<file path="src/rtl/somador_pkg.sv">
// Shared constants for the pipelined adder/subtractor: default geometry and mode encoding.
package somador_pkg;
  localparam int   DEF_WIDTH  = 8;
  localparam int   DEF_STAGES = 2;
  localparam logic MODE_ADD   = 1'b0;
  localparam logic MODE_SUB   = 1'b1;
endpackage

</file>
<file path="src/rtl/somador_estagio.sv">
// One carry-chain segment: adds its slice of the operands, registers the running result,
// the segment carry-out and the operands for the segments still to come.
module somador_estagio #(
  parameter int WIDTH = 8,
  parameter int SEG   = 4,
  parameter int IDX   = 0
) (
  input  logic             clk,
  input  logic             rst_n,
  input  logic             en,
  input  logic             vin,
  input  logic             cin,
  input  logic [WIDTH-1:0] x,
  input  logic [WIDTH-1:0] ye,
  input  logic [WIDTH-1:0] r,
  output logic             vout,
  output logic             cout,
  output logic [WIDTH-1:0] xq,
  output logic [WIDTH-1:0] yeq,
  output logic [WIDTH-1:0] rq
);
  localparam int LO = IDX * SEG;

  logic [SEG:0]     seg;
  logic [WIDTH-1:0] r_nxt;

  assign seg = {1'b0, x[LO +: SEG]} + {1'b0, ye[LO +: SEG]} + {{SEG{1'b0}}, cin};

  always_comb begin
    r_nxt          = r;
    r_nxt[LO +: SEG] = seg[SEG-1:0];
  end

  // Data only loads with a real operand, so bubbles never disturb held results.
  always_ff @(posedge clk or negedge rst_n) begin
    if (!rst_n) begin
      vout <= 1'b0;
      cout <= 1'b0;
      xq   <= '0;
      yeq  <= '0;
      rq   <= '0;
    end else if (en) begin
      vout <= vin;
      if (vin) begin
        cout <= seg[SEG];
        xq   <= x;
        yeq  <= ye;
        rq   <= r_nxt;
      end
    end
  end
endmodule

</file>
<file path="src/rtl/somador_pipe.sv">
// Pipelined adder/subtractor with valid/ready handshake, carry chain split into STAGES segments.
// Define SOMADOR_OVF_EN to add the signed-overflow output ovf.
module somador_pipe
  import somador_pkg::*;
#(
  parameter int WIDTH  = DEF_WIDTH,
  parameter int STAGES = DEF_STAGES
) (
  input  logic             clk,
  input  logic             rst_n,
  input  logic             in_valid,
  output logic             in_ready,
  input  logic [WIDTH-1:0] x,
  input  logic [WIDTH-1:0] y,
  input  logic             Cin,
  input  logic             sub,
  output logic             out_valid,
  input  logic             out_ready,
  output logic [WIDTH-1:0] A,
  output logic             Cout
`ifdef SOMADOR_OVF_EN
  ,output logic            ovf
`endif
);
  localparam int SEG = WIDTH / STAGES;

  logic                          adv;
  logic [STAGES:0]               vld_pipe;
  logic [STAGES:0]               c_pipe;
  logic [STAGES:0][WIDTH-1:0]    x_pipe;
  logic [STAGES:0][WIDTH-1:0]    ye_pipe;
  logic [STAGES:0][WIDTH-1:0]    r_pipe;
  logic                          unused_ops;

  assign adv       = !out_valid || out_ready;
  assign in_ready  = adv;
  assign out_valid = vld_pipe[STAGES];
  assign A         = r_pipe[STAGES];
  assign Cout      = c_pipe[STAGES];

  // Subtract is x + ~y + ~borrow, so the chain itself only ever adds.
  assign vld_pipe[0] = in_valid;
  assign c_pipe[0]   = (sub == MODE_ADD) ? Cin : ~Cin;
  assign x_pipe[0]   = x;
  assign ye_pipe[0]  = (sub == MODE_SUB) ? ~y : y;
  assign r_pipe[0]   = '0;

  generate
    for (genvar k = 0; k < STAGES; k++) begin : g_est
      somador_estagio #(.WIDTH(WIDTH), .SEG(SEG), .IDX(k)) u_est (
        .clk  (clk),
        .rst_n(rst_n),
        .en   (adv),
        .vin  (vld_pipe[k]),
        .cin  (c_pipe[k]),
        .x    (x_pipe[k]),
        .ye   (ye_pipe[k]),
        .r    (r_pipe[k]),
        .vout (vld_pipe[k+1]),
        .cout (c_pipe[k+1]),
        .xq   (x_pipe[k+1]),
        .yeq  (ye_pipe[k+1]),
        .rq   (r_pipe[k+1])
      );
    end
  endgenerate

`ifdef SOMADOR_OVF_EN
  // Operand signs ride the pipe with the result, so ovf updates exactly when A does.
  assign ovf = (x_pipe[STAGES][WIDTH-1] == ye_pipe[STAGES][WIDTH-1]) &&
               (r_pipe[STAGES][WIDTH-1] != x_pipe[STAGES][WIDTH-1]);
  assign unused_ops = ^{x_pipe[STAGES][WIDTH-2:0], ye_pipe[STAGES][WIDTH-2:0]};
`else
  assign unused_ops = ^{x_pipe[STAGES], ye_pipe[STAGES]};
`endif
endmodule

</file>
<file path="config.mk">
export PLATFORM = ihp-sg13g2
export DESIGN_NAME = somador_pipe
export DESIGN_NICKNAME = d
export VERILOG_FILES = /design/src/rtl/somador_pkg.sv /design/src/rtl/somador_estagio.sv /design/src/rtl/somador_pipe.sv
export SDC_FILE = /design/constraint.sdc
export NUM_CORES = 1
export LEC_CHECK = 0
export BUFFER_PORTS_ARGS = -buffer_cell sg13g2_buf_2
export CORE_MARGIN = 25
export CORE_UTILIZATION = 45
export DETAILED_ROUTE_END_ITERATION = 6
export PLACE_DENSITY = 0.69
export SLEW_MARGIN = 5
export SYNTH_ARGS = -nofsm -noshare
export SYNTH_HDL_FRONTEND = slang
export SYNTH_SLANG_ARGS = --single-unit
</file>
<file path="constraint.sdc">
create_clock -name clk -period 1.3 [get_ports clk]
set_input_delay 0.13 -clock clk [delete_from_list [all_inputs] [get_ports clk]]
set_output_delay 0.13 -clock clk [all_outputs]
set_load 0.01 [all_outputs]
</file>
; ---- Yosys cells after proc, flatten, opt, wreduce, memory -nomap -nowiden
; Cells that the tools add are included.
[word_totals]
elab_cells = 20
reg_bits = 32
out_inout_bits = 11
in_bits = 22
[classes]
reduce_logical = 4
muxes = 2
n_bitwise = 2
n_addsub = 4
[op_table]
columns = operator, count
row1 = adder 4 x 4 -> 5 bit, 2
row2 = adder 5 x 1 -> 5 bit, 2
row3 = 2-to-1 mux 8 bit, 1
row4 = NOT 8 bit, 1
row5 = AND reduction 2 bit, 2
row6 = zero test 1 bit, 1
row7 = logical OR 1 bit, 1
row8 = 2-to-1 mux 1 bit, 1
row9 = NOT 1 bit, 1

; ---- Logic depth before layout (Yosys ltp)
; Gate-level depths: netlist of run 1.
[depth]
word_depth = 4
depth_mapped = 6
ltp_nobuf = 6

; ---- Modules after synthesis
; From an unflattened synthesis of run 1, not the netlist that was laid out.
[unflattened]
hier_cells = 187
hier_area_um2 = 4305.5
[modules_own_cells]
columns = mod, n_inst, seq_area_each_um2, area_each_um2, cells_per_inst
row1 = somador_estagio at g_est[1].u_est, 1, 1273.7, 2104.7, 92
row2 = somador_estagio at g_est[0].u_est, 1, 1273.7, 2008.5, 83
row3 = somador_pipe, 1, 0.0, 192.3, 12

; ---- Worst setup path after synthesis of run 1
; Ideal clock, no wire load.
[synth_path]
path_kind = register -> register
start = register g_est[0].u_est.xq[4]
end = register g_est[1].u_est.rq[7]
t_arrival_ns = 0.813
path_slack_ns = 0.360
setup_time_ns = 0.127
t_required_ns = 1.173
path_buffers = 0
stages_incl_launch_ff = 7
synth_period_minus_slack_ns = 0.940
cell_sequence = dfrbpq_1 o21ai_1 a21oi_2 nor3_1 o21ai_1 xnor2_1 o21ai_1
[synth_via]
elab_chain_len = 2
[synth_lines]
columns = element, line
row1 = start: declaration, somador_estagio.sv:18  ; output logic [WIDTH-1:0] xq,
row2 = start signal: assignment, somador_estagio.sv:39  ; xq <= '0;
row3 = start signal: assignment, somador_estagio.sv:46  ; xq <= x;
row4 = adder 4 x 4 -> 5 bit, somador_estagio.sv:27  ; assign seg = {1'b0, x[LO +: SEG]} + {1'b0, ye[LO +: SEG]} + {{SEG{1'b0}}, cin};
row5 = adder 5 x 1 -> 5 bit, somador_estagio.sv:27
row6 = end signal: assignment, somador_estagio.sv:48  ; rq <= r_nxt;
row7 = end: declaration, somador_estagio.sv:20  ; output logic [WIDTH-1:0] rq
; Every way passes these cells.
; A chain may end at the register's enable or synchronous reset.

; ---- Worst setup path in the final report of run 1
; Ends and elaborated chain as after synthesis.

==> results of run 1 <==
==> worst max-delay path, delay by kind of cell, from the launching register on <==
kind | cells | cell delay [ns]
simple gates | 1 | 0.11
xor+xnor | 1 | 0.12
flops | 1 | 0.21
compound gates | 4 | 0.51
==> layout by cell type, fill, tap and decap left out, drive strengths merged <==
master	Yosys	final
nand2	18	18
xnor2	14	14
and3	2	2
a22oi	2	2
or2	2	2
nor4	1	1
a221oi	3	3
a21o	3	3
nor2	14	14
nand3	2	2
nor2b	4	4
a21oi	6	6
inv	3	3
mux2	8	8
nand2b	6	6
o21ai	19	19
nor3	3	3
buf	4	47
xor2	5	5
dfrbpq	24	24
or4	1	1
and2	2	2
==> per-stage QoR <==
stage,setup slack (ns),hold slack (ns),instances,total power [mW],util
final,0.2113,0.1313,189,2.138,0.5422
after global routing,0.09134,0.1239,189,2.263,0.5422
after CTS,0.2050,0.1272,189,2.160,0.5422
after detailed placement,0.2068,0.2761,184,1.871,0.5284
after global placement,0.2520,0.2719,184,1.856,0.5284
after floorplan,0.3597,0.2270,146,1.656,-
==> final cells by class <==
type	count	area [µm²]	area share
flip-flops and latches	24	1176	0.4138
repair buffers	42	364.7	0.1284
clock buffers	5	72.58	0.02554
multi-input cells	115	1212	0.4266
inverters	3	16.33	0.005747
==> state kept, by name (all words and copies together) (netlist names) <==
register / flops
g_est.u_est.xq: 4
g_est.u_est.yeq: 4
g_est.u_est.vout: 2
g_est.u_est.rq: 12
g_est.u_est.cout: 2
==> metal layers <==
layer | up-vias | share of wire | routed length [µm]
Metal3 | 22 | 0.42 | 1858
Metal5 | - | 0.0032 | 14
Metal4 | 4 | 0.016 | 68
Metal2 | 483 | 0.56 | 2431
Metal1 | 607 | - | -
==> path summary, 6_finish.rpt <==
path	cells past startpoint	to	slack, ns	startpoint
min reg2reg	2	g_est[1].u_est.rq[7]	0.29	g_est[1].u_est.rq[7]
max	6	g_est[1].u_est.rq[7]	0.21	g_est[0].u_est.xq[4]
max in group asynchronous	2	g_est[0].u_est.yeq[4]	0.84	rst_n
min in group asynchronous	1	g_est[1].u_est.rq[5]	0.17	rst_n
min	2	g_est[0].u_est.xq[4]	0.13	x[4]
max reg2reg	6	g_est[1].u_est.rq[7]	0.21	g_est[0].u_est.xq[4]
==> where the power goes <==
group / total [mW] / internal, mW / switching, mW
sequential: 1.35 / 1.27 / 0.0790
clock: 0.292 / 0.142 / 0.150
combinational: 0.495 / 0.254 / 0.242
total: 2.14 / 1.67 / 0.470
==> logic make-up (layout without fill, tap and decap cells) <==
kind of cell,after synthesis,count (layout),synth area share
XOR/XNOR,19,19,0.1123
AO/OA/AOI/OAI,33,33,0.1367
multiplexers,8,8,0.05913
flip-flops,24,24,0.4790
buffers and inverters,7,50,0.02735
AND/OR/NAND/NOR,55,55,0.1855
==> qor.csv, run 1 <==
metric,value,unit
slew_headroom,0.9128,
cts_setup_buffers,0,
rsz0062_at_grt,false,
fmax,0.9185,GHz
fin_tns_setup,0,ns
path_clk_slew,0.04,ns
synth_cell_types,24,
use_metal2,0.1092,
rows,19,
final_max_slew_viol_count,0,
drive_gt1_frac,0.2063,
cp.arrival,1.15,ns
hpwlAfterDp,3628,µm
grt_first_pass_wirelength,7351,µm
vdd_drop_max,5.638,mV
gr-total-overflow,0,
antenna_found_initial,0,
die_h,123.9,µm
skew,0.002013,ns
hold_violations,0,
metal4_usage,0,
wl_per_cell,23.13,µm
yosysTopAreaCellShare,0.4790,
io_pins,33,
seq_area_frac_synth,0.4790,
nets,213,
ys_ff_latch,24,
core,5240,µm²
max-cap-violations,0,
drv_fanout,0,
critical_path_class,flop to flop,
critPathMaxStageDelay,0.21,ns
clock_sink_count,24,
synth.avg_cell_area,16.81,µm²
cts_buffer_depth,2,
cts_root_buffer,buf_4,
ant_nets,0,
finalSetupViolCount,0,
drt_iter0_drc,73,
timing.final.crit_share,0.8375,
first_global_vias,1205,
dpl_cell_area,2769,µm²
required,1.36,ns
htree_levels,2,
gp_congestion,0.5009,
routed_wirelength,4372,µm
cpMostUsedCell,o21ai_1,
cts_resized,0,
crit_chain,o21ai_1 -> a21oi_2 -> nor3_1 -> o21ai_1 -> xnor2_1 -> o21ai_1,
synthTopCellsByCount,"dfrbpq_1 (24), o21ai_1 (19), nand2_1 (18), nor2_1 (14), xnor2_1 (14)",
metal3_usage,0.06382,
ys_warn_count,1,
cts_tree,done,
dieArea,15340,µm²
synth_fp_nets,168,
fillers,296,
p_per_area,752.5,nW/µm²
io_buffers,32,
syn_inst,146,
crit_path_max_fanout,4,
syn_to_final_growth,15.74,%
top_usage_layer,Metal2,
endpoint_kind,flop,
num_vias,1116,
worstMarginPinSlew,0.2186,ns
yosys-top-cells-area,"dfrbpq_1 (48%), xnor2_1 (8.3%), o21ai_1 (7.0%)",
fin_area,2841,µm²
finalCriticalPeriod,1.089,ns
dieWidth,123.9,µm
initial_core_util,0.4685,
p_leak,166.2,nW
cts_hold_buf,0,
synthesis.area,2455,µm²
viasPerCell,5.905,
track_usage,0.04195,
synth_top_area_cell,dfrbpq_1,
slowest_stage,dfrbpq_1,
hold_path.class,primary input to flop,
grt_start_max_net_pins,9,
synth.most_common_cell,dfrbpq_1,
drt_pass1_iterations,4,
diodes,0,
startpoint_type,flop,
status,"complete, no violations",
clock_latency,0.19,ns
num_tap_cells,0,
route.detailed.drc,0,
numCtsBuffers,5,
ys.flop_type,dfrbpq_1,
Note: power is estimated with default switching activity, not from simulation.
==> run 2, diff against run 1 <==
--- a/config.mk
+++ b/config.mk
@@ -5,11 +5,12 @@
 export SDC_FILE = /design/constraint.sdc
 export NUM_CORES = 1
 export LEC_CHECK = 0
+export ABC_AREA = 1
 export BUFFER_PORTS_ARGS = -buffer_cell sg13g2_buf_2
 export CORE_MARGIN = 25
 export CORE_UTILIZATION = 45
 export DETAILED_ROUTE_END_ITERATION = 6
-export PLACE_DENSITY = 0.69
+export PLACE_DENSITY = 0.7
 export SLEW_MARGIN = 5
 export SYNTH_ARGS = -nofsm -noshare
 export SYNTH_HDL_FRONTEND = slang
==> constraint.sdc (replaced) <==
create_clock -name clk -period 1.1 [get_ports clk]
set_input_delay 0.11 -clock clk [delete_from_list [all_inputs] [get_ports clk]]
set_output_delay 0.11 -clock clk [all_outputs]
set_load 0.01 [all_outputs]
==> run 2 against run 1 <==
Against the previous run:
- global-route usage shrank 0.18 points
- synthesized area shrank 7.8%
- sequential power grew 18%
- largest cell class is now registers
==> qor.csv, run 2 <==
metric,value,unit,change
status,"complete, no violations",,
hpwlAfterDp,3250,µm,-10%
final_max_slew_viol_count,0,,unchanged
synthesis.area,2264,µm²,-7.8%
rsz0062_at_grt,true,,
r2r-start,g_est[0].u_est.xq[4],,
cts_hold_buf,0,,unchanged
p_clk_frac,0.138,,+0.002
numCtsBuffers,5,,unchanged
htree_levels,2,,unchanged
p_int,1.969,mW,+18%
slew_headroom,0.9082,,-0.004602
critPathBufInv,0,,unchanged
cp.arrival,1.07,ns,-0.08 ns
yosys-top-cells-area,"dfrbpq_1 (52%), xnor2_1 (7.7%), nand2_1 (6.4%)",,
wl_per_cell,22.37,µm,-3.3%
dieArea,14630,µm²,-4.7%
hold_path.class,primary input to flop,,
diodes,0,,unchanged
final_common_cell,buf_2,,
cts_buffer_depth,2,,unchanged
ys_ff_latch,24,,unchanged
nets,202,,-5.2%
seq_area_frac_synth,0.5192,,+0.04029
largest_reg_flops,12,,unchanged
path_clk_slew,0.04,ns,about the same
grt_first_pass_wirelength,6148,µm,-16%
track_usage,0.04010,,-0.001843
r2r_cells,8,,+2
ys_warn_count,1,,unchanged
synth_top_area_cell,dfrbpq_1,,
rows,18,,-1
critPathMaxStageDelay,0.20,ns,about the same
wl_metal3,1690,µm,-9.0%
viasPerCell,5.292,,-10%
fmax,1.003,GHz,+9.2%
drt_iter0_drc,69,,-5.5%
power,2.536,mW,+19%
hold_violations,0,,unchanged
crit_chain,xnor2_1 -> nor2_2 -> o21ai_1 -> o21ai_1 -> nand2_1 -> nand2_2 -> xnor2_1 -> a21oi_1,,
skew,0.002825,ns,+0.0008120 ns
post-place-cells,169,,-8.2%
core,4768,µm²,-9.0%
worstHoldStart,x[5],,
r2r_end,g_est[1].u_est.rq[7],,
num_vias,942,,-16%
critical_path_class,flop to flop,,
cts_root_buffer,buf_4,,
syn_to_final_growth,19.31,%,
finalCriticalPeriod,0.9969,ns,-0.09182 ns
io_pins,33,,unchanged
cts_tree,done,,
routed_wirelength,3981,µm,-8.9%
clock_latency,0.19,ns,about the same
top_register,g_est.u_est.rq,,
p_leak,141.1,nW,-15%
timing.final.crit_share,0.9063,,+0.06879
antenna_found_initial,0,,unchanged
io_buffers,32,,unchanged
cp_num_cells,8,,+2
crit_path_max_fanout,3,,-1
worstMarginPinSlew,0.2301,ns,+0.01154 ns
synth_fp_nets,149,,-11%
yosysTopAreaCellShare,0.5192,,+0.04029
synthTopCellsByCount,"dfrbpq_1 (24), nand2_1 (20), o21ai_1 (12), xnor2_1 (12)",,
gp_congestion,0.4922,,-1.7%
swShare,0.2234,,+0.003410
synth.avg_cell_area,17.83,µm²,+6.0%
ys.flop_type,dfrbpq_1,,
drv_fanout,0,,unchanged
layout_common_cells,"buf_2 (32), dfrbpq_1 (22), nand2_1 (19)",,
fillers,280,,-5.4%
synth.most_common_cell,dfrbpq_1,,
p_per_area,938.7,nW/µm²,+25%
synth_cell_types,22,,-8.3%
r2r_slack,0.10,ns,-0.11 ns
drt_pass1_iterations,4,,unchanged
die_h,120.9,µm,-2.4%
power_frac_comb,0.236,,+0.004
route.detailed.drc,0,,unchanged
dieWidth,120.9,µm,-2.4%
grt_start_max_net_pins,9,,unchanged
vdd_drop_max,21.62,mV,+280%
drive_gt1_frac,0.2921,,+0.08579
hold_depth,3,,+1
clock_sink_count,24,,unchanged
syn_inst,127,,-13%
seqPwrFrac,0.626,,-0.006
wl_metal2,2261,µm,-7.0%
ant_nets,0,,unchanged
slowest_stage,dfrbpq_2,,
hold_path_end,g_est[0].u_est.xq[5],,
routed-wl-metal4,29,µm,-57%
initial_core_util,0.4749,,+0.006396
startpoint_type,flop,,
first_global_vias,964,,-20%
critPathTopFamily,compound AO/OA/AOI/OAI gates,,
endpoint_kind,flop,,
num_tap_cells,0,,unchanged
gr-total-overflow,0,,unchanged
finish.cell_count_without_fillers,178,,-5.8%
required,1.17,ns,-0.19 ns
max-cap-violations,0,,unchanged
finalSetupViolCount,0,,unchanged
net-switching-power,0.5665,mW,+20%
top_regs,"g_est.u_est.rq x12, g_est.u_est.xq x4, g_est.u_est.yeq x4",,
==> run 2: cell type report <==
class | instances | area [µm²] | share of cell area
sequential | 24 | 1179 | 0.4365
multi-input combinational | 90 | 968.9 | 0.3586
timing repair buffer | 48 | 406.4 | 0.1504
inverter | 11 | 74.39 | 0.02754
clock buffer | 5 | 72.58 | 0.02686
==> run 2: kinds of logic (layout without fill, tap and decap cells) <==
group / after synthesis / after routing / synth area share
compound gates: 22 / 22 / 0.09293
mux: 6 / 6 / 0.04808
xor+xnor: 21 / 21 / 0.1346
flops: 24 / 24 / 0.5192
simple gates: 41 / 41 / 0.1490
buf+inv: 13 / 64 / 0.05609
==> run 2: what timing repair did <==
action	4_1_cts	5_1_grt
setup buffers	0	4
gates resized for setup	0	4
setup endpoints to repair	0	2
==> run 2: how the worst max path moves through the flow <==
stage | start | to | slack [ns]
floorplan | sub | g_est[0].u_est.cout | 0.16
global placement | sub | g_est[0].u_est.cout | 0.06
detailed placement | sub | g_est[0].u_est.cout | 0.006
CTS | g_est[0].u_est.xq[4] | g_est[1].u_est.rq[7] | 0.03
global route | g_est[0].u_est.yeq[4] | g_est[1].u_est.rq[7] | -0.006
finish | g_est[0].u_est.xq[4] | g_est[1].u_est.rq[7] | 0.10
==> run 2: power groups by stage <==
stage	sequential (mW)	combinational, mW	clock (mW)
2_1_floorplan	1.62	0.331	0
4_1_cts	1.59	0.593	0.361
3_5_place_dp	1.60	0.592	0
5_1_grt	1.61	0.685	0.391
6_report	1.59	0.598	0.349
3_3_place_gp	1.60	0.578	0
==> run 2: per-layer routing <==
layer	vias to the layer above	GRT usage	share of wire
Metal2	402	0.1018	0.57
Metal3	8	0.06311	0.42
Metal4	0	0	0.0073
Metal1	532	-	-
Metal5	-	0	0
==> run 2: worst reg2reg max path, stage by stage, from the launching register on <==
cell and delay (ns):
dfrbpq_2 0.20, xnor2_1 0.13, nor2_2 0.06, o21ai_1 0.12
o21ai_1 0.10, nand2_1 0.06, nand2_2 0.06, xnor2_1 0.10
a21oi_1 0.07
==> run 2: metrics by stage <==
step                instance area [µm²]    util   TNS [ns]  hold WS [ns]  setup slack [ns]
global route                       2702  0.5666  -0.006369       0.08581         -0.006369
detailed placement                 2589  0.5430          0        0.2829          0.006023
finish                             2702  0.5666          0       0.09209            0.1031
global placement                   2589  0.5430          0        0.2812           0.06304
floorplan                          2264       -          0        0.2070            0.1612
CTS                                2662  0.5582          0       0.08560           0.03122
==> run 3, diff against run 2 <==
--- a/config.mk
+++ b/config.mk
@@ -11,6 +11,7 @@
 export CORE_UTILIZATION = 45
 export DETAILED_ROUTE_END_ITERATION = 6
 export PLACE_DENSITY = 0.7
+export SETUP_SLACK_MARGIN = 0.4
 export SLEW_MARGIN = 5
 export SYNTH_ARGS = -nofsm -noshare
 export SYNTH_HDL_FRONTEND = slang
==> run 3 against run 2 <==
Against the previous run:
- critical path depth did not move
- clock skew rose by 0.0024 ns
- hold slack got worse by 0.0051 ns
- via count rose by 9.7%
- count of clock-buffer cells in the layout rose by 2
- clock power rose by 4%
- routed wire length rose by 10%
- cell count rose by 17%
- total power rose by 7.0%
- sequential cell count did not move
- register-to-register slack barely moved
- sequential power barely moved
==> qor.csv, run 3 (same netlist as run 2, synthesis figures left out) <==
metric,value,unit,change
status,"complete, no violations",,
initial_core_util,0.4749,,unchanged
layout_common_cells,"buf_1 (35), buf_2 (33), dfrbpq_1 (21)",,
p_per_area,860.5,nW/µm²,-8.3%
p_leak,125.6,nW,-11%
nets,230,,+14%
slew_headroom,0.9099,,+0.001659
top_regs,"g_est.u_est.rq x12, g_est.u_est.xq x4, g_est.u_est.yeq x4",,
seqPwrFrac,0.589,,-0.037
rsz0062_at_grt,true,,
finalCriticalPeriod,0.9986,ns,+0.001752 ns
fillers,242,,-14%
core,4768,µm²,unchanged
skew,0.005215,ns,+0.002390 ns
top_register,g_est.u_est.rq,,
max-cap-violations,0,,unchanged
hpwlAfterDp,3239,µm,-0.33%
gr-total-overflow,0,,unchanged
antenna_found_initial,0,,unchanged
viasPerCell,4.966,,-6.2%
gp_congestion,0.4962,,+0.81%
grt_first_pass_wirelength,6775,µm,+10%
grt_start_max_net_pins,9,,unchanged
wl_per_cell,21.13,µm,-5.5%
route.detailed.drc,0,,unchanged
startpoint_type,flop,,
num_vias,1033,,+9.7%
post-route-util,0.6613,,+0.09475
drive_gt1_frac,0.3510,,+0.05883
routed_wirelength,4394,µm,+10%
final_max_slew_viol_count,0,,unchanged
hold_violations,0,,unchanged
dieArea,14630,µm²,unchanged
register_area,1181,µm²,+0.15%
first_global_vias,1070,,+11%
dpl_cell_area,2596,µm²,+0.28%
setup_slack,0.1014,ns,-0.001752 ns
p_clk_frac,0.134,,-0.004
die_h,120.9,µm,unchanged
finalSetupViolCount,0,,unchanged
timing.final.crit_share,0.9078,,+0.001593
power,2.714,mW,+7.0%
fin_area,3153,µm²,+17%
drv_fanout,0,,unchanged
final_common_cell,buf_1,,
net-switching-power,0.6153,mW,+8.6%
fmax,1.001,GHz,-0.17%
diodes,0,,unchanged
endpoint_kind,flop,,
required,1.17,ns,about the same
drt_iter0_drc,56,,-19%
hold_path.class,primary input to flop,,
syn_to_final_growth,39.26,%,
holdWs,0.08701,ns,-0.005079 ns
path_clk_slew,0.05,ns,about the same
track_usage,0.04289,,+0.002783
io_pins,33,,unchanged
largest_reg_flops,12,,unchanged
cts_tree,done,,
drt_pass1_iterations,4,,unchanged
num_tap_cells,0,,unchanged
dieWidth,120.9,µm,unchanged
ant_nets,0,,unchanged
p_int,2.098,mW,+6.5%
htree_levels,2,,unchanged
swShare,0.2267,,+0.003352
r2r_slack,0.10,ns,about the same
pre_cts_slack,0.01214,ns,+0.006116 ns
critical_path_class,flop to flop,,
cp.arrival,1.07,ns,about the same
cts_buffer_depth,2,,unchanged
fin_tns_setup,0,ns,unchanged
worstMarginPinSlew,0.2259,ns,-0.004160 ns
post-place-cells,168,,-0.59%
clock_sink_count,24,,unchanged
finish.cell_count_without_fillers,208,,+17%
rows,18,,unchanged
multiInputGateArea,1003,µm²,+3.6%
clock_latency,0.19,ns,about the same
crit_path_max_fanout,3,,unchanged
cts_root_buffer,buf_4,,
numCtsBuffers,5,,unchanged
io_buffers,32,,unchanged
power_frac_comb,0.277,,+0.041
vdd_drop_max,10.39,mV,-52%
run 3: changes by cell type in the layout (fill, tap and decap cells not counted), moves of 4 or more:
cell and delta:
buf_1 +19, nand2_2 +4, nor2_1 -4, nand2_1 -4, buf_8 +9, nor2_2 +4
run 3: final timing paths:
path                                           start               endpoint  cells after the start
worst min register to register  g_est[1].u_est.rq[1]   g_est[1].u_est.rq[1]                      2
min in group asynchronous                      rst_n  g_est[0].u_est.yeq[5]                      1
worst max register to register  g_est[0].u_est.xq[4]   g_est[1].u_est.rq[7]                      8
worst min-delay path                            x[5]   g_est[0].u_est.xq[5]                      3
max in group asynchronous                      rst_n   g_est[1].u_est.rq[3]                      2
worst max-delay path            g_est[0].u_est.xq[4]   g_est[1].u_est.rq[7]                      8
run 3: power by group through the flow:
stage	Clock [mW]	Combinational, mW	Sequential (mW)
floorplan	0	0.335	1.62
global placement	0	0.584	1.60
detailed placement	0	0.597	1.61
CTS	0.374	0.711	1.60
global route	0.408	0.843	1.62
finish	0.364	0.751	1.60
run 3: critical path, stage by stage (launching register included):
cell	delay, ns
dfrbpq_2	0.20
xnor2_1	0.12
nor2_2	0.07
o21ai_1	0.13
o21ai_1	0.09
nand2_1	0.05
nand2_2	0.06
xnor2_1	0.09
a21oi_1	0.06
run 3: final cells by class:
type	count	share of cell area
flip-flops and latches	24	0.3746
repair buffers	76	0.2526
clock buffers	7	0.02762
multi-input cells	90	0.3182
inverters	11	0.02704
run 3: repair_timing:
item / CTS / global route
cloned: 0 / 0
hold buffers: 0 / 0
resized for setup: 23 / 6
pin swaps: 9 / 9
endpoints found under the setup margin: 24 / 24
setup buffers: 21 / 12
run 3: metal layers:
layer / part of all wire / global-route usage / wire (µm) / vias up
Metal5: 0 / 0 / 0 / -
Metal4: 0.015 / 0 / 65 / 0
Metal3: 0.35 / 0.05760 / 1554 / 16
Metal2: 0.63 / 0.1219 / 2774 / 422
Metal1: - / - / - / 595
